--- src/rtl/soc_config_pkg.sv ---
// Shared SoC configuration types for the core data-port AXI bridge.
// FSM state encoding and fixed AXI field values.
package soc_config_pkg;

    typedef enum logic [2:0] {
        IDLE   = 3'd0,
        WRITE  = 3'd1,
        B_WAIT = 3'd2,
        READ   = 3'd3,
        R_WAIT = 3'd4
    } core_data_bridge_state_e;

    localparam logic [2:0] AXI_SIZE_WORD  = 3'b010;
    localparam logic [1:0] AXI_BURST_INCR = 2'b01;
    localparam logic [1:0] AXI_RESP_OKAY  = 2'b00;

endpackage

--- src/rtl/axi_bus.sv ---
// AXI4 bus bundle shared between masters, the crossbar and slaves.
// Master drives requests and response-ready; Slave is the mirror.
interface AXI_BUS #(
    parameter int unsigned AXI_ADDR_WIDTH = 32,
    parameter int unsigned AXI_DATA_WIDTH = 32,
    parameter int unsigned AXI_ID_WIDTH   = 4,
    parameter int unsigned AXI_USER_WIDTH = 1
);

    logic [AXI_ID_WIDTH-1:0]     aw_id;
    logic [AXI_ADDR_WIDTH-1:0]   aw_addr;
    logic [7:0]                  aw_len;
    logic [2:0]                  aw_size;
    logic [1:0]                  aw_burst;
    logic                        aw_lock;
    logic [3:0]                  aw_cache;
    logic [2:0]                  aw_prot;
    logic [3:0]                  aw_qos;
    logic [3:0]                  aw_region;
    logic [5:0]                  aw_atop;
    logic [AXI_USER_WIDTH-1:0]   aw_user;
    logic                        aw_valid;
    logic                        aw_ready;

    logic [AXI_DATA_WIDTH-1:0]   w_data;
    logic [AXI_DATA_WIDTH/8-1:0] w_strb;
    logic                        w_last;
    logic [AXI_USER_WIDTH-1:0]   w_user;
    logic                        w_valid;
    logic                        w_ready;

    logic [AXI_ID_WIDTH-1:0]     b_id;
    logic [1:0]                  b_resp;
    logic [AXI_USER_WIDTH-1:0]   b_user;
    logic                        b_valid;
    logic                        b_ready;

    logic [AXI_ID_WIDTH-1:0]     ar_id;
    logic [AXI_ADDR_WIDTH-1:0]   ar_addr;
    logic [7:0]                  ar_len;
    logic [2:0]                  ar_size;
    logic [1:0]                  ar_burst;
    logic                        ar_lock;
    logic [3:0]                  ar_cache;
    logic [2:0]                  ar_prot;
    logic [3:0]                  ar_qos;
    logic [3:0]                  ar_region;
    logic [AXI_USER_WIDTH-1:0]   ar_user;
    logic                        ar_valid;
    logic                        ar_ready;

    logic [AXI_ID_WIDTH-1:0]     r_id;
    logic [AXI_DATA_WIDTH-1:0]   r_data;
    logic [1:0]                  r_resp;
    logic                        r_last;
    logic [AXI_USER_WIDTH-1:0]   r_user;
    logic                        r_valid;
    logic                        r_ready;

    modport Master (
        output aw_id, aw_addr, aw_len, aw_size, aw_burst, aw_lock,
        output aw_cache, aw_prot, aw_qos, aw_region, aw_atop, aw_user,
        output aw_valid, input aw_ready,
        output w_data, w_strb, w_last, w_user, w_valid, input w_ready,
        input b_id, b_resp, b_user, b_valid, output b_ready,
        output ar_id, ar_addr, ar_len, ar_size, ar_burst, ar_lock,
        output ar_cache, ar_prot, ar_qos, ar_region, ar_user,
        output ar_valid, input ar_ready,
        input r_id, r_data, r_resp, r_last, r_user, r_valid,
        output r_ready
    );

    modport Slave (
        input aw_id, aw_addr, aw_len, aw_size, aw_burst, aw_lock,
        input aw_cache, aw_prot, aw_qos, aw_region, aw_atop, aw_user,
        input aw_valid, output aw_ready,
        input w_data, w_strb, w_last, w_user, w_valid, output w_ready,
        output b_id, b_resp, b_user, b_valid, input b_ready,
        input ar_id, ar_addr, ar_len, ar_size, ar_burst, ar_lock,
        input ar_cache, ar_prot, ar_qos, ar_region, ar_user,
        input ar_valid, output ar_ready,
        output r_id, r_data, r_resp, r_last, r_user, r_valid,
        input r_ready
    );

endinterface

--- src/rtl/core_data_axi_bridge.sv ---
// CV32E40P OBI data port to single-beat AXI4 master, one outstanding access.
// Response pulse and read data are registered one cycle after B/R handshake.
module core_data_axi_bridge #(
    parameter int unsigned AxiAddrWidth = 32,
    parameter int unsigned AxiDataWidth = 32,
    parameter int unsigned AxiIdWidth   = 4,
    parameter int unsigned AxiUserWidth = 1,
    parameter int unsigned AxiId        = 0
) (
    input  logic        clk_i,
    input  logic        reset_i,
    input  logic        data_req_i,
    output logic        data_gnt_o,
    input  logic        data_we_i,
    input  logic [3:0]  data_be_i,
    input  logic [31:0] data_addr_i,
    input  logic [31:0] data_wdata_i,
    output logic        data_rvalid_o,
    output logic [31:0] data_rdata_o,
    output logic        data_err_o,
    AXI_BUS.Master      axi_mst
);

    import soc_config_pkg::*;

    if (AxiAddrWidth != 32 || AxiDataWidth != 32 || AxiUserWidth == 0)
    begin : g_param_err
        $error("core_data_axi_bridge: AXI address/data width must be 32");
    end

    core_data_bridge_state_e r_state;
    core_data_bridge_state_e w_state_next;

    logic [AxiAddrWidth-1:0] r_addr;
    logic                    r_we;
    logic [3:0]              r_be;
    logic [31:0]             r_wdata;
    logic                    r_aw_done;
    logic                    r_w_done;
    logic                    r_rvalid;
    logic                    r_err;
    logic [31:0]             r_rdata;

    logic w_accept;
    logic w_aw_hs;
    logic w_w_hs;
    logic w_b_hs;
    logic w_r_hs;
    logic w_aw_valid;
    logic w_w_valid;
    logic w_ar_valid;
    logic w_b_ready;
    logic w_r_ready;
    logic w_unused;

    assign w_accept = (r_state == IDLE) & data_req_i;
    assign w_aw_hs  = (r_state == WRITE) & ~r_aw_done & axi_mst.aw_ready;
    assign w_w_hs   = (r_state == WRITE) & ~r_w_done & axi_mst.w_ready;
    assign w_b_hs   = (r_state == B_WAIT) & axi_mst.b_valid;
    assign w_r_hs   = (r_state == R_WAIT) & axi_mst.r_valid;

    // While a channel is not yet done its valid is high, so ready alone
    // means handshake; this keeps the next-state logic off the valids.
    always_comb begin
        w_state_next = r_state;
        data_gnt_o   = 1'b0;
        w_aw_valid   = 1'b0;
        w_w_valid    = 1'b0;
        w_ar_valid   = 1'b0;
        w_b_ready    = 1'b0;
        w_r_ready    = 1'b0;
        unique case (r_state)
            IDLE: begin
                data_gnt_o = data_req_i;
                if (data_req_i) begin
                    w_state_next = data_we_i ? WRITE : READ;
                end
            end
            WRITE: begin
                w_aw_valid = ~r_aw_done;
                w_w_valid  = ~r_w_done;
                if ((r_aw_done | axi_mst.aw_ready) &&
                    (r_w_done | axi_mst.w_ready)) begin
                    w_state_next = B_WAIT;
                end
            end
            B_WAIT: begin
                w_b_ready = 1'b1;
                if (axi_mst.b_valid) w_state_next = IDLE;
            end
            READ: begin
                w_ar_valid = 1'b1;
                if (axi_mst.ar_ready) w_state_next = R_WAIT;
            end
            R_WAIT: begin
                w_r_ready = 1'b1;
                if (axi_mst.r_valid) w_state_next = IDLE;
            end
            default: w_state_next = IDLE;
        endcase
    end

    always_ff @(posedge clk_i or posedge reset_i) begin
        if (reset_i) begin
            r_state   <= IDLE;
            r_addr    <= '0;
            r_we      <= 1'b0;
            r_be      <= '0;
            r_wdata   <= '0;
            r_aw_done <= 1'b0;
            r_w_done  <= 1'b0;
            r_rvalid  <= 1'b0;
            r_err     <= 1'b0;
            r_rdata   <= '0;
        end else begin
            r_state  <= w_state_next;
            r_rvalid <= w_b_hs | w_r_hs;
            if (w_accept) begin
                r_addr    <= data_addr_i;
                r_we      <= data_we_i;
                r_be      <= data_be_i;
                r_wdata   <= data_wdata_i;
                r_aw_done <= 1'b0;
                r_w_done  <= 1'b0;
            end else begin
                if (w_aw_hs) r_aw_done <= 1'b1;
                if (w_w_hs)  r_w_done  <= 1'b1;
            end
            if (w_b_hs | w_r_hs) begin
                r_err   <= r_we ? (axi_mst.b_resp != AXI_RESP_OKAY)
                                : (axi_mst.r_resp != AXI_RESP_OKAY);
                r_rdata <= r_we ? '0 : axi_mst.r_data;
            end
        end
    end

    assign data_rvalid_o = r_rvalid;
    assign data_rdata_o  = r_rdata;
    assign data_err_o    = r_err;

    assign axi_mst.aw_id     = AxiIdWidth'(AxiId);
    assign axi_mst.aw_addr   = r_addr;
    assign axi_mst.aw_len    = '0;
    assign axi_mst.aw_size   = AXI_SIZE_WORD;
    assign axi_mst.aw_burst  = AXI_BURST_INCR;
    assign axi_mst.aw_lock   = 1'b0;
    assign axi_mst.aw_cache  = '0;
    assign axi_mst.aw_prot   = '0;
    assign axi_mst.aw_qos    = '0;
    assign axi_mst.aw_region = '0;
    assign axi_mst.aw_atop   = '0;
    assign axi_mst.aw_user   = '0;
    assign axi_mst.aw_valid  = w_aw_valid;

    assign axi_mst.w_data    = r_wdata;
    assign axi_mst.w_strb    = r_be;
    assign axi_mst.w_last    = 1'b1;
    assign axi_mst.w_user    = '0;
    assign axi_mst.w_valid   = w_w_valid;

    assign axi_mst.b_ready   = w_b_ready;

    assign axi_mst.ar_id     = AxiIdWidth'(AxiId);
    assign axi_mst.ar_addr   = r_addr;
    assign axi_mst.ar_len    = '0;
    assign axi_mst.ar_size   = AXI_SIZE_WORD;
    assign axi_mst.ar_burst  = AXI_BURST_INCR;
    assign axi_mst.ar_lock   = 1'b0;
    assign axi_mst.ar_cache  = '0;
    assign axi_mst.ar_prot   = '0;
    assign axi_mst.ar_qos    = '0;
    assign axi_mst.ar_region = '0;
    assign axi_mst.ar_user   = '0;
    assign axi_mst.ar_valid  = w_ar_valid;

    assign axi_mst.r_ready   = w_r_ready;

    // Single-beat, single-ID traffic: returned IDs/last/user carry no info.
    assign w_unused = ^{axi_mst.b_id, axi_mst.b_user, axi_mst.r_id,
                        axi_mst.r_last, axi_mst.r_user};

endmodule

--- src/flat_wrapper.sv ---
// flat-port wrapper written by rule: the top's interface ports become plain ports
module core_data_axi_bridge_flat import soc_config_pkg::*;
#(
    parameter int unsigned AxiAddrWidth = 32,
    parameter int unsigned AxiDataWidth = 32,
    parameter int unsigned AxiIdWidth   = 4,
    parameter int unsigned AxiUserWidth = 1,
    parameter int unsigned AxiId        = 0
)
  (clk_i, reset_i, data_req_i, data_gnt_o, data_we_i, data_be_i, data_addr_i, data_wdata_i, data_rvalid_o, data_rdata_o, data_err_o, axi_mst_aw_id, axi_mst_aw_addr, axi_mst_aw_len, axi_mst_aw_size, axi_mst_aw_burst, axi_mst_aw_lock, axi_mst_aw_cache, axi_mst_aw_prot, axi_mst_aw_qos, axi_mst_aw_region, axi_mst_aw_atop, axi_mst_aw_user, axi_mst_aw_valid, axi_mst_aw_ready, axi_mst_w_data, axi_mst_w_strb, axi_mst_w_last, axi_mst_w_user, axi_mst_w_valid, axi_mst_w_ready, axi_mst_b_id, axi_mst_b_resp, axi_mst_b_user, axi_mst_b_valid, axi_mst_b_ready, axi_mst_ar_id, axi_mst_ar_addr, axi_mst_ar_len, axi_mst_ar_size, axi_mst_ar_burst, axi_mst_ar_lock, axi_mst_ar_cache, axi_mst_ar_prot, axi_mst_ar_qos, axi_mst_ar_region, axi_mst_ar_user, axi_mst_ar_valid, axi_mst_ar_ready, axi_mst_r_id, axi_mst_r_data, axi_mst_r_resp, axi_mst_r_last, axi_mst_r_user, axi_mst_r_valid, axi_mst_r_ready);
  AXI_BUS #(.AXI_ADDR_WIDTH(32), .AXI_DATA_WIDTH(32), .AXI_ID_WIDTH(4), .AXI_USER_WIDTH(1)) axi_mst_i ();
  input  logic clk_i;
  input  logic reset_i;
  input  logic data_req_i;
  output logic data_gnt_o;
  input  logic data_we_i;
  input  logic [3:0] data_be_i;
  input  logic [31:0] data_addr_i;
  input  logic [31:0] data_wdata_i;
  output logic data_rvalid_o;
  output logic [31:0] data_rdata_o;
  output logic data_err_o;
  output wire logic [$bits(axi_mst_i.aw_id)-1:0] axi_mst_aw_id;
  output wire logic [$bits(axi_mst_i.aw_addr)-1:0] axi_mst_aw_addr;
  output wire logic [$bits(axi_mst_i.aw_len)-1:0] axi_mst_aw_len;
  output wire logic [$bits(axi_mst_i.aw_size)-1:0] axi_mst_aw_size;
  output wire logic [$bits(axi_mst_i.aw_burst)-1:0] axi_mst_aw_burst;
  output wire logic [$bits(axi_mst_i.aw_lock)-1:0] axi_mst_aw_lock;
  output wire logic [$bits(axi_mst_i.aw_cache)-1:0] axi_mst_aw_cache;
  output wire logic [$bits(axi_mst_i.aw_prot)-1:0] axi_mst_aw_prot;
  output wire logic [$bits(axi_mst_i.aw_qos)-1:0] axi_mst_aw_qos;
  output wire logic [$bits(axi_mst_i.aw_region)-1:0] axi_mst_aw_region;
  output wire logic [$bits(axi_mst_i.aw_atop)-1:0] axi_mst_aw_atop;
  output wire logic [$bits(axi_mst_i.aw_user)-1:0] axi_mst_aw_user;
  output wire logic [$bits(axi_mst_i.aw_valid)-1:0] axi_mst_aw_valid;
  input wire logic [$bits(axi_mst_i.aw_ready)-1:0] axi_mst_aw_ready;
  output wire logic [$bits(axi_mst_i.w_data)-1:0] axi_mst_w_data;
  output wire logic [$bits(axi_mst_i.w_strb)-1:0] axi_mst_w_strb;
  output wire logic [$bits(axi_mst_i.w_last)-1:0] axi_mst_w_last;
  output wire logic [$bits(axi_mst_i.w_user)-1:0] axi_mst_w_user;
  output wire logic [$bits(axi_mst_i.w_valid)-1:0] axi_mst_w_valid;
  input wire logic [$bits(axi_mst_i.w_ready)-1:0] axi_mst_w_ready;
  input wire logic [$bits(axi_mst_i.b_id)-1:0] axi_mst_b_id;
  input wire logic [$bits(axi_mst_i.b_resp)-1:0] axi_mst_b_resp;
  input wire logic [$bits(axi_mst_i.b_user)-1:0] axi_mst_b_user;
  input wire logic [$bits(axi_mst_i.b_valid)-1:0] axi_mst_b_valid;
  output wire logic [$bits(axi_mst_i.b_ready)-1:0] axi_mst_b_ready;
  output wire logic [$bits(axi_mst_i.ar_id)-1:0] axi_mst_ar_id;
  output wire logic [$bits(axi_mst_i.ar_addr)-1:0] axi_mst_ar_addr;
  output wire logic [$bits(axi_mst_i.ar_len)-1:0] axi_mst_ar_len;
  output wire logic [$bits(axi_mst_i.ar_size)-1:0] axi_mst_ar_size;
  output wire logic [$bits(axi_mst_i.ar_burst)-1:0] axi_mst_ar_burst;
  output wire logic [$bits(axi_mst_i.ar_lock)-1:0] axi_mst_ar_lock;
  output wire logic [$bits(axi_mst_i.ar_cache)-1:0] axi_mst_ar_cache;
  output wire logic [$bits(axi_mst_i.ar_prot)-1:0] axi_mst_ar_prot;
  output wire logic [$bits(axi_mst_i.ar_qos)-1:0] axi_mst_ar_qos;
  output wire logic [$bits(axi_mst_i.ar_region)-1:0] axi_mst_ar_region;
  output wire logic [$bits(axi_mst_i.ar_user)-1:0] axi_mst_ar_user;
  output wire logic [$bits(axi_mst_i.ar_valid)-1:0] axi_mst_ar_valid;
  input wire logic [$bits(axi_mst_i.ar_ready)-1:0] axi_mst_ar_ready;
  input wire logic [$bits(axi_mst_i.r_id)-1:0] axi_mst_r_id;
  input wire logic [$bits(axi_mst_i.r_data)-1:0] axi_mst_r_data;
  input wire logic [$bits(axi_mst_i.r_resp)-1:0] axi_mst_r_resp;
  input wire logic [$bits(axi_mst_i.r_last)-1:0] axi_mst_r_last;
  input wire logic [$bits(axi_mst_i.r_user)-1:0] axi_mst_r_user;
  input wire logic [$bits(axi_mst_i.r_valid)-1:0] axi_mst_r_valid;
  output wire logic [$bits(axi_mst_i.r_ready)-1:0] axi_mst_r_ready;
  assign axi_mst_aw_id = axi_mst_i.aw_id;
  assign axi_mst_aw_addr = axi_mst_i.aw_addr;
  assign axi_mst_aw_len = axi_mst_i.aw_len;
  assign axi_mst_aw_size = axi_mst_i.aw_size;
  assign axi_mst_aw_burst = axi_mst_i.aw_burst;
  assign axi_mst_aw_lock = axi_mst_i.aw_lock;
  assign axi_mst_aw_cache = axi_mst_i.aw_cache;
  assign axi_mst_aw_prot = axi_mst_i.aw_prot;
  assign axi_mst_aw_qos = axi_mst_i.aw_qos;
  assign axi_mst_aw_region = axi_mst_i.aw_region;
  assign axi_mst_aw_atop = axi_mst_i.aw_atop;
  assign axi_mst_aw_user = axi_mst_i.aw_user;
  assign axi_mst_aw_valid = axi_mst_i.aw_valid;
  assign axi_mst_i.aw_ready = axi_mst_aw_ready;
  assign axi_mst_w_data = axi_mst_i.w_data;
  assign axi_mst_w_strb = axi_mst_i.w_strb;
  assign axi_mst_w_last = axi_mst_i.w_last;
  assign axi_mst_w_user = axi_mst_i.w_user;
  assign axi_mst_w_valid = axi_mst_i.w_valid;
  assign axi_mst_i.w_ready = axi_mst_w_ready;
  assign axi_mst_i.b_id = axi_mst_b_id;
  assign axi_mst_i.b_resp = axi_mst_b_resp;
  assign axi_mst_i.b_user = axi_mst_b_user;
  assign axi_mst_i.b_valid = axi_mst_b_valid;
  assign axi_mst_b_ready = axi_mst_i.b_ready;
  assign axi_mst_ar_id = axi_mst_i.ar_id;
  assign axi_mst_ar_addr = axi_mst_i.ar_addr;
  assign axi_mst_ar_len = axi_mst_i.ar_len;
  assign axi_mst_ar_size = axi_mst_i.ar_size;
  assign axi_mst_ar_burst = axi_mst_i.ar_burst;
  assign axi_mst_ar_lock = axi_mst_i.ar_lock;
  assign axi_mst_ar_cache = axi_mst_i.ar_cache;
  assign axi_mst_ar_prot = axi_mst_i.ar_prot;
  assign axi_mst_ar_qos = axi_mst_i.ar_qos;
  assign axi_mst_ar_region = axi_mst_i.ar_region;
  assign axi_mst_ar_user = axi_mst_i.ar_user;
  assign axi_mst_ar_valid = axi_mst_i.ar_valid;
  assign axi_mst_i.ar_ready = axi_mst_ar_ready;
  assign axi_mst_i.r_id = axi_mst_r_id;
  assign axi_mst_i.r_data = axi_mst_r_data;
  assign axi_mst_i.r_resp = axi_mst_r_resp;
  assign axi_mst_i.r_last = axi_mst_r_last;
  assign axi_mst_i.r_user = axi_mst_r_user;
  assign axi_mst_i.r_valid = axi_mst_r_valid;
  assign axi_mst_r_ready = axi_mst_i.r_ready;
  core_data_axi_bridge #(.AxiAddrWidth(AxiAddrWidth), .AxiDataWidth(AxiDataWidth), .AxiIdWidth(AxiIdWidth), .AxiUserWidth(AxiUserWidth), .AxiId(AxiId)) u_core (.clk_i(clk_i), .reset_i(reset_i), .data_req_i(data_req_i), .data_gnt_o(data_gnt_o), .data_we_i(data_we_i), .data_be_i(data_be_i), .data_addr_i(data_addr_i), .data_wdata_i(data_wdata_i), .data_rvalid_o(data_rvalid_o), .data_rdata_o(data_rdata_o), .data_err_o(data_err_o), .axi_mst(axi_mst_i));
endmodule
--- config.mk ---
export PLATFORM = ihp-sg13g2
export DESIGN_NAME = core_data_axi_bridge_flat
export DESIGN_NICKNAME = d
export VERILOG_FILES = /design/src/rtl/soc_config_pkg.sv /design/src/rtl/axi_bus.sv /design/src/rtl/core_data_axi_bridge.sv /design/src/flat_wrapper.sv
export SDC_FILE = /design/constraint.sdc
export NUM_CORES = 1
export LEC_CHECK = 0
export BUFFER_PORTS_ARGS = -buffer_cell sg13g2_buf_2
export CORE_ASPECT_RATIO = 0.7
export CORE_MARGIN = 25
export CORE_UTILIZATION = 42
export DETAILED_ROUTE_END_ITERATION = 12
export PLACE_DENSITY = 0.78
export SLEW_MARGIN = 20
export SYNTH_ARGS = -nofsm -noshare
export SYNTH_HDL_FRONTEND = slang
export SYNTH_SLANG_ARGS = --single-unit
export TNS_END_PERCENT = 10
--- constraint.sdc ---
create_clock -name clk_i -period 3.75 [get_ports clk_i]
set_clock_uncertainty 0.05 [all_clocks]
set_input_delay 0.5625 -clock clk_i [delete_from_list [all_inputs] [get_ports clk_i]]
set_output_delay 0.5625 -clock clk_i [all_outputs]
set_load 0.01 [all_outputs]
==> flow_summary_export.csv, run 1 <==
group,metric,value,unit
floorplanning,tap_cells,0,
drt,detail_route.drc_violations,0,
clock_tree,cts_h_tree_depth,4,
timing,max_slew_margin,86.06,%
critical_path,crit_chain,"nor2_2 > nand3_1 > inv_1 > buf_2",
critical_path,worst_path_max_delay_cell,"nand3_1",
timing,rsz_0062_raised_after_global_routing,"no",
run,cap_viol_max_count,0,
timing,drv_slew,0,
cells_and_area,post_route_cells_drive_above_1_share,38.22,%
floorplanning,core_area,0.02031,mm2
clock_tree,ctsRootBufferMaster,"buf_8",
power,ir_worst_vdd,3.510,mV
clock_tree,cts.sinks,108,
timing,hold_viol,0,
cells_and_area,antenna-diode-count,0,
global_routing,grt_pass1_vias,4089,
yosys,ys_top_cells_by_count,"buf_1, dfrbpq_1, mux2_1, nand2b_1, o21ai_1",
critical_path,cp_slowest_stage_delay,340,ps
clock_tree,cts_resized,0,
clock_tree,clock_latency,290,ps
timing,worst_pin_slew,349.6,ps
worst_hold_path,hold_class,"flop to flop",
drt,antenna_violating_nets_post_route,0,
yosys,synth-seq-area-share,59.63,%
yosys,synth.top_cells.by_area,"dfrbpq_1, mux2_1, buf_1, nand2b_1, o21ai_1",
floorplanning,placementRows,31,
clock_tree,ctsLongestPathBuffers,2,
cells_and_area,nets,831,
timing,final_critical_path_time_including_i_o_delays_and_setup,1852,ps
clock_tree,cts.clk_slew.worst_paths,30,ps
drt,drt_first_iter_violations,188,
status,violated_checks,"max-fanout violations",
critical_path,worst-setup-path-type,"flop to output port",
drt,detail_route.vias_per_cell,5.199,
worst_hold_path,hold_path_depth,2,
yosys,synth.top_cell.area_share,59.63,%
timing,count_of_endpoints_failing_setup_in_the_final_report,0,
global_routing,grt-ovfl-total,0,
timing,fanout_violations,1,
global_routing,grt_antenna_before_repair,0,
yosys,synth_most_common_cell,"buf_1",
timing,finalSetupTns,0,ps
floorplanning,die_area,0.03839,mm2
yosys,combined_area_of_all_synthesized_cells,0.008872,mm2
clock_tree,tritoncts,"done",
timing,layout_setup_ws,1898,ps
placed_design,detailedPlace.worstSlack,1745,ps
drt,routed_wl,24730,um
drt,dr.pass1.iters,4,
yosys,yosys_warnings,1,
yosys,postSynth.topFlopCell,"dfrbpq_1",
global_routing,groute.usage.overall,8.144,%
drt,routed-wl-metal4,370,um
floorplanning,initial_utilization,43.70,%
placed_design,gpl.final_weighted_congestion,0.6167,
floorplanning,dieHeight,171.6,um
drt,routedWlPerCell,34.88,um
floorplanning,die_width,223.7,um
status,run_status,"complete, but fails checks",
clock_tree,post-cts-setup-buffer-count,0,
critical_path,cp-end-kind,"output port",
yosys,netlist_instances,448,
placed_design,dp_hpwl,21240,um
timing,fmaxAchievable,539.8,MHz
yosys,netlist.top_cell.by_area,"dfrbpq_1",
floorplanning,design.portCount,340,
critical_path,critPathArrivalTime,1240,ps
clock_tree,cts_inserted_buffers,17,
critical_path,worst-r2r-cell-count,6,
timing,min_period_over_period,49.40,%
critical_path,worst-endpoint-required,3140,ps
yosys,ys_ff_latch,108,
yosys,syn_area_per_cell,19.80,um2
critical_path,crit_path_max_fanout,8,
global_routing,grt_start_max_net_pins,17,
critical_path,startpoint_type,"flop",
drt,routed.top_layer,"Metal4",
global_routing,grt_first_pass_wirelength,33910,um
drt,sum_of_routed_wire_segments_on_metal2,13190,um
cells_and_area,area_growth,31.78,%
power,powerDensity,439.0,mW/mm2
drt,routed-wl-metal3,11170,um
clock_tree,post_cts_hold_buffer_count,0,
drt,detailroute.via_count,3686,
yosys,synthDistinctLibCells,22,
placed_design,io_buffers,252,
power,leakagePower,637.0,nW
routing by layer:
layer | vias up | track usage (%)
Metal5 | - | 0
Metal4 | 0 | 0.2683
Metal3 | 56 | 13.53
Metal2 | 1728 | 19.54
Metal1 | 1902 | -
flip-flops by register name, indices dropped and copies added, names as in the netlist:
| signal | count |
|---|---|
| u_core.axi_mst.ar_addr | 32 |
| u_core.axi_mst.w_data | 32 |
| u_core.data_rdata_o | 32 |
| u_core.axi_mst.w_strb | 4 |
| u_core.r_state | 3 |
| u_core.data_err_o | 1 |
| u_core.data_rvalid_o | 1 |
| u_core.r_aw_done | 1 |
| u_core.r_w_done | 1 |
| u_core.r_we | 1 |
cell type report:
| class | count | area [um2] |
|---|---|---|
| fillers | 1014 | 8613 |
| flip-flops and latches | 108 | 5291 |
| repair buffers | 294 | 2593 |
| multi-input cells | 205 | 2459 |
| clock buffers | 17 | 749.3 |
| tie cells | 76 | 551.6 |
| inverters | 5 | 27.22 |
| clock inverters | 4 | 21.77 |
stage by stage:
step                      util, %  instances  hold slack (ps)  cell area (um2)  power (mW)
after CTS                   57.58        709            235.1            11690       5.173
after detailed placement    53.78        688            228.1            10920       4.187
final                       57.58        709            233.6            11690       5.133
after global placement      53.78        688            222.0            10920       4.133
after global routing        57.58        709            244.8            11690       5.379
after floorplan                 -        522            237.0             9409       3.488
worst max-delay path: cells and delay by family (launching register included):
family / cells / cell delay [ps]
buffers and inverters: 2 / 200
DFF: 1 / 250
and+or+nand+nor: 2 / 500
where the power goes:
part | internal [mW] | switching (mW)
Combinational | 0.825 | 0.766
Clock | 0.641 | 0.323
Sequential | 2.35 | 0.227
cell usage in the layout, fill, tap and decap left out, types with 2 or more instances in the layout:
cell / synthesis / routed
tielo: 1 / 71
dfrbpq_1: 108 / 108
a21oi_1: 6 / 6
o21ai_1: 35 / 35
nand2_1: 34 / 34
nand2b_1: 36 / 36
inv_1: 5 / 9
buf_2: 1 / 253
buf_1: 115 / 41
tiehi: 1 / 5
nor3_1: 3 / 3
or3_1: 2 / 2
nor2_1: 9 / 9
nand3b_1: 3 / 3
buf_16: 0 / 16
mux2_1: 72 / 72
cell families after synthesis:
group / count (synthesis) / synth area share [%]
AOI/OAI and AO/OA: 42 / 4.335
buffers and inverters: 133 / 12.49
DFF: 108 / 59.63
muxes: 72 / 14.72
other: 2 / 0.1636
and+or+nand+nor: 91 / 8.650
worst paths after layout:
check	from	endpoint	slack, ps
min in group asynchronous	reset_i	u_core.axi_mst.ar_addr[8]$_DFFE_PP0P_	590
max in group asynchronous	reset_i	u_core.data_rdata_o[24]$_DFFE_PP0P_	2120
max reg2reg	u_core.r_state[1]$_DFFE_PP0P_	u_core.axi_mst.ar_addr[10]$_DFFE_PP0P_	2000
min	u_core.data_rdata_o[14]$_DFFE_PP0P_	u_core.data_rdata_o[14]$_DFFE_PP0P_	230
min reg2reg	u_core.data_rdata_o[14]$_DFFE_PP0P_	u_core.data_rdata_o[14]$_DFFE_PP0P_	230
max	u_core.r_state[1]$_DFFE_PP0P_	data_gnt_o	1900
Note: power is estimated with default switching activity, not from simulation.
==> run 2: changes to the inputs <==
--- a/config.mk
+++ b/config.mk
@@ -8,7 +8,7 @@
 export BUFFER_PORTS_ARGS = -buffer_cell sg13g2_buf_2
 export CORE_ASPECT_RATIO = 0.7
 export CORE_MARGIN = 25
-export CORE_UTILIZATION = 42
+export CORE_UTILIZATION = 40
 export DETAILED_ROUTE_END_ITERATION = 12
 export PLACE_DENSITY = 0.78
 export SLEW_MARGIN = 20
==> constraint.sdc (replaced) <==
create_clock -name clk_i -period 1.5 [get_ports clk_i]
set_clock_uncertainty 0.05 [all_clocks]
set_input_delay 0.225 -clock clk_i [delete_from_list [all_inputs] [get_ports clk_i]]
set_output_delay 0.225 -clock clk_i [all_outputs]
set_load 0.01 [all_outputs]
==> flow_summary_export.csv, run 2 (synthesis results as in run 1) <==
group,metric,value,unit
placed_design,placed_cell_area,0.01107,mm2
floorplanning,design.portCount,340,
global_routing,grt_start_max_net_pins,17,
clock_tree,cts.sinks,108,
clock_tree,tritoncts,"done",
timing,final_critical_path_time_including_i_o_delays_and_setup,1366,ps
floorplanning,dieHeight,174.6,um
timing,fanout_violations,1,
worst_hold_path,hold_class,"input port to flop",
drt,antenna_violating_nets_post_route,0,
global_routing,grt_pass1_vias,4018,
placed_design,gpl.final_weighted_congestion,0.6387,
cells_and_area,antenna-diode-count,0,
timing,worst_pin_slew,245.5,ps
timing,min_period_over_period,91.04,%
placed_design,dp_hpwl,21650,um
clock_tree,post_cts_hold_buffer_count,0,
timing,max_slew_margin,90.21,%
critical_path,crit_path_max_fanout,8,
status,violated_checks,"max-fanout violations",
clock_tree,cts.clk_slew.worst_paths,30,ps
floorplanning,die_area,0.03981,mm2
clock_tree,cts_inserted_buffers,17,
global_routing,grt_first_pass_wirelength,34830,um
critical_path,worst-setup-path-type,"flop to output port",
timing,layout_setup_ws,134.4,ps
timing,drv_slew,0,
drt,detail_route.vias_per_cell,5.201,
power,powerDensity,1089,mW/mm2
cells_and_area,layout_common_cells,"buf_2, dfrbpq_1, mux2_1",
power,ir_worst_vdd,13.05,mV
drt,dr.pass1.iters,4,
clock_tree,post-cts-setup-buffer-count,0,
floorplanning,tap_cells,0,
critical_path,startpoint_type,"flop",
cells_and_area,layout.cell_area.non_filler,0.01186,mm2
critical_path,cp_slowest_stage_delay,240,ps
global_routing,grt_antenna_before_repair,0,
clock_tree,ctsLongestPathBuffers,2,
clock_tree,clock_latency,290,ps
timing,finalSetupTns,0,ps
cells_and_area,nets,842,
critical_path,crit_path_leading_delay_family,"buffers and inverters",
critical_path,worst_path_max_delay_cell,"dfrbpq_1",
timing,hold_viol,0,
cells_and_area,final_cells,720,
drt,detail_route.drc_violations,0,
status,run_status,"complete, but fails checks",
clock_tree,ctsRootBufferMaster,"buf_8",
clock_tree,cts_resized,0,
drt,routed_wl,24950,um
drt,routedWlPerCell,34.66,um
placed_design,detailedPlace.worstSlack,122.6,ps
timing,rsz_0062_raised_after_global_routing,"no",
floorplanning,core_area,0.02142,mm2
timing,fmaxAchievable,732.3,MHz
drt,detailroute.via_count,3745,
critical_path,worst-endpoint-required,1220,ps
floorplanning,die_width,228.0,um
global_routing,groute.usage.overall,8.077,%
global_routing,grt-ovfl-total,0,
placed_design,io_buffers,252,
cells_and_area,final_common_cell,"buf_2",
drt,drt_first_iter_violations,172,
critical_path,crit_chain,"nor2_2 > nand3_1 > buf_4 > buf_8 > inv_1 > buf_2",
floorplanning,placementRows,32,
floorplanning,initial_utilization,41.41,%
run,cap_viol_max_count,0,
timing,count_of_endpoints_failing_setup_in_the_final_report,0,
critical_path,critical_path_buf_inv_count,4,
cells_and_area,area_growth,33.62,%
clock_tree,cts_h_tree_depth,4,
critical_path,critPathArrivalTime,1090,ps
power,leakagePower,690.3,nW
cells_and_area,post_route_cells_drive_above_1_share,39.44,%
critical_path,cp-end-kind,"output port",
placed_design,placedCellCount,698,
run 2: changes by cell type in the layout (fill, tap and decap cells not counted), sizes merged:
cell  previous run  this run
buf            311       322
run 2: final cells by class:
cell class | instances | area (um2)
Clock buffer | 17 | 749.3
Clock inverter | 4 | 21.77
Fill cell | 1141 | 9569
Inverter | 5 | 29.03
Multi-Input combinational cell | 205 | 2459
Sequential cell | 108 | 5291
Tie cell | 76 | 551.6
Timing Repair Buffer | 305 | 2754
run 2: power by group:
| part | internal, mW | total, mW | switching, mW |
|---|---|---|---|
| clock network | 1.60 | 2.41 | 0.803 |
| registers | 5.87 | 6.44 | 0.567 |
| logic | 2.14 | 4.06 | 1.92 |
run 2: through the flow:
stage | hold WS [ps] | total power [mW] | utilization (%)
final | 58.11 | 12.91 | 55.34
after global routing | 33.54 | 13.54 | 55.34
after CTS | 31.41 | 12.99 | 55.27
after detailed placement | 225.7 | 10.56 | 51.67
after global placement | 221.4 | 10.40 | 51.67
after floorplan | 237.0 | 8.703 | -
run 2: worst paths after layout:
kind | slack [ps] | startpoint | cells after the start | to
max in group asynchronous | 710 | reset_i | 4 | u_core.axi_mst.ar_addr[5]$_DFFE_PP0P_
min | 60 | axi_mst_r_data[27] | 3 | u_core.data_rdata_o[27]$_DFFE_PP0P_
min reg2reg | 240 | u_core.data_rdata_o[12]$_DFFE_PP0P_ | 2 | u_core.data_rdata_o[12]$_DFFE_PP0P_
max reg2reg | 160 | u_core.r_state[1]$_DFFE_PP0P_ | 7 | u_core.axi_mst.ar_addr[15]$_DFFE_PP0P_
max | 130 | u_core.r_state[1]$_DFFE_PP0P_ | 6 | data_gnt_o
min in group asynchronous | 210 | reset_i | 3 | u_core.axi_mst.ar_addr[25]$_DFFE_PP0P_
run 2: per-layer routing:
metal   wire [um]  GRT usage, %  vias up  part of all wire, %
Metal1          -             -     1916                    -
Metal2      13670         20.50     1769                   55
Metal3      10610         12.29       60                   43
Metal4        676        0.3939        0                  2.7
Metal5          0             0        -                    0
run 2: worst min-delay path: cells and delay by family:
family                 cells  cell delay (ps)
AOI/OAI and AO/OA          1               50
buffers and inverters      1               60
and+or+nand+nor            1               30
==> run 3: changes to the inputs <==
--- a/config.mk
+++ b/config.mk
@@ -11,6 +11,7 @@
 export CORE_UTILIZATION = 40
 export DETAILED_ROUTE_END_ITERATION = 12
 export PLACE_DENSITY = 0.78
+export RECOVER_POWER = 100
 export SLEW_MARGIN = 20
 export SYNTH_ARGS = -nofsm -noshare
 export SYNTH_HDL_FRONTEND = slang
==> flow_summary_export.csv, run 3 (synthesis results as in run 1) <==
group,metric,value,unit
status,run_status,"complete, but fails checks",
status,violated_checks,"max-fanout violations",
cells_and_area,layout_common_cells,"buf_1, buf_2, dfrbpq_1",
drt,detail_route.vias_per_cell,5.203,
power,p_comb_share,29.4,%
clock_tree,clock_latency,290,ps
timing,min_period_over_period,90.80,%
clock_tree,tritoncts,"done",
critical_path,worst-setup-path-type,"flop to output port",
drt,detailroute.via_count,3746,
run,cap_viol_max_count,0,
clock_tree,ctsRootBufferMaster,"buf_8",
clock_tree,post-cts-setup-buffer-count,0,
timing,final_critical_path_time_including_i_o_delays_and_setup,1362,ps
power,p_sw,3.240,mW
power,clock_power_share,19.3,%
drt,dr.pass1.iters,4,
power,p_total,12.48,mW
timing,fmaxAchievable,734.2,MHz
critical_path,worst-endpoint-required,1220,ps
floorplanning,tap_cells,0,
critical_path,cp-end-kind,"output port",
timing,fanout_violations,1,
placed_design,gpl.final_weighted_congestion,0.6387,
timing,worst_pin_slew,245.5,ps
cells_and_area,antenna-diode-count,0,
clock_tree,ctsLongestPathBuffers,2,
clock_tree,cts.sinks,108,
global_routing,grt-ovfl-total,0,
placed_design,io_buffers,252,
worst_hold_path,hold_class,"input port to flop",
floorplanning,initial_utilization,41.41,%
timing,hold_viol,0,
drt,routed_wl,24790,um
power,powerDensity,1081,mW/mm2
clock_tree,cts_resized,0,
cells_and_area,layout.cell_area.non_filler,0.01155,mm2
power,p_int,9.238,mW
power,leakagePower,687.3,nW
drt,antenna_violating_nets_post_route,0,
global_routing,grt_first_pass_wirelength,34830,um
floorplanning,die_width,228.0,um
drt,drt_first_iter_violations,139,
power,ir_worst_vdd,20.06,mV
global_routing,grt_start_max_net_pins,17,
critical_path,startpoint_type,"flop",
placed_design,placed_cell_area,0.01107,mm2
timing,finalSetupTns,0,ps
timing,count_of_endpoints_failing_setup_in_the_final_report,0,
global_routing,grt_antenna_before_repair,0,
power,power.sequential.fraction,51.3,%
critical_path,critPathArrivalTime,1090,ps
clock_tree,post_cts_hold_buffer_count,0,
placed_design,dp_hpwl,21650,um
cells_and_area,nets,842,
drt,detail_route.drc_violations,0,
floorplanning,placementRows,32,
cells_and_area,sequential_cell_area,0.005291,mm2
cells_and_area,post_route_cells_drive_above_1_share,18.61,%
timing,layout_setup_ws,138.0,ps
clock_tree,cts_inserted_buffers,17,
clock_tree,cts_h_tree_depth,4,
global_routing,groute.usage.overall,8.077,%
timing,rsz_0062_raised_after_global_routing,"no",
power,power_switching_share,25.97,%
cells_and_area,area_growth,30.16,%
drt,routedWlPerCell,34.43,um
cells_and_area,multiInputGateArea,0.002459,mm2
floorplanning,design.portCount,340,
floorplanning,core_area,0.02142,mm2
floorplanning,die_area,0.03981,mm2
timing,drv_slew,0,
cells_and_area,final_common_cell,"buf_1",
floorplanning,dieHeight,174.6,um
timing,max_slew_margin,90.21,%
placed_design,detailedPlace.worstSlack,122.6,ps
cells_and_area,final.fill_count,1233,
global_routing,grt_pass1_vias,4018,
clock_tree,cts.clk_slew.worst_paths,30,ps
critical_path,crit_path_max_fanout,8,
## run 3: cell type report
class                   count  area share [%]
clock buffers              17           6.489
clock inverters             4          0.1885
inverters                   5          0.2357
multi-input cells         205           21.29
flip-flops and latches    108           45.81
tie cells                  76           4.776
repair buffers            305           21.21
## run 3: worst paths after layout
path | cells past startpoint | to | slack [ps] | start
max | 6 | data_gnt_o | 140 | u_core.r_state[1]$_DFFE_PP0P_
min | 3 | u_core.data_rdata_o[27]$_DFFE_PP0P_ | 60 | axi_mst_r_data[27]
max reg2reg | 7 | u_core.axi_mst.ar_addr[15]$_DFFE_PP0P_ | 160 | u_core.r_state[1]$_DFFE_PP0P_
min reg2reg | 2 | u_core.data_rdata_o[12]$_DFFE_PP0P_ | 230 | u_core.data_rdata_o[12]$_DFFE_PP0P_
max in group asynchronous | 4 | u_core.data_rdata_o[26]$_DFFE_PP0P_ | 680 | reset_i
min in group asynchronous | 3 | u_core.axi_mst.ar_addr[21]$_DFFE_PP0P_ | 290 | reset_i
## run 3: metal layers
metal / vias to the layer above / global-route usage (%) / routed length (um)
Metal3: 55 / 12.29 / 10570
Metal5: - / 0 / 1
Metal4: 2 / 0.3939 / 628
Metal2: 1769 / 20.50 / 13590
Metal1: 1920 / - / -
## run 3: per-stage QoR
stage / instances / utilization [%] / hold WS, ps
floorplan: 522 / - / 237.0
global placement: 698 / 51.67 / 221.4
detailed placement: 698 / 51.67 / 225.7
CTS: 719 / 55.27 / 31.41
global route: 720 / 53.90 / 33.54
finish: 720 / 53.90 / 58.23
## run 3: worst max-delay path, cell delays in order (launching register included)
cell	delay, ps
dfrbpq_1	240
nor2_2	160
nand3_1	110
buf_4	100
buf_8	80
inv_1	30
buf_2	80
## run 3: power by group through the flow
stage	sequential [mW]	clock, mW	combinational [mW]
after detailed placement	6.48	0	4.08
after global routing	6.54	2.55	4.04
final	6.41	2.40	3.67
after floorplan	6.61	0	2.09
after CTS	6.46	2.45	4.09
after global placement	6.42	0	3.98
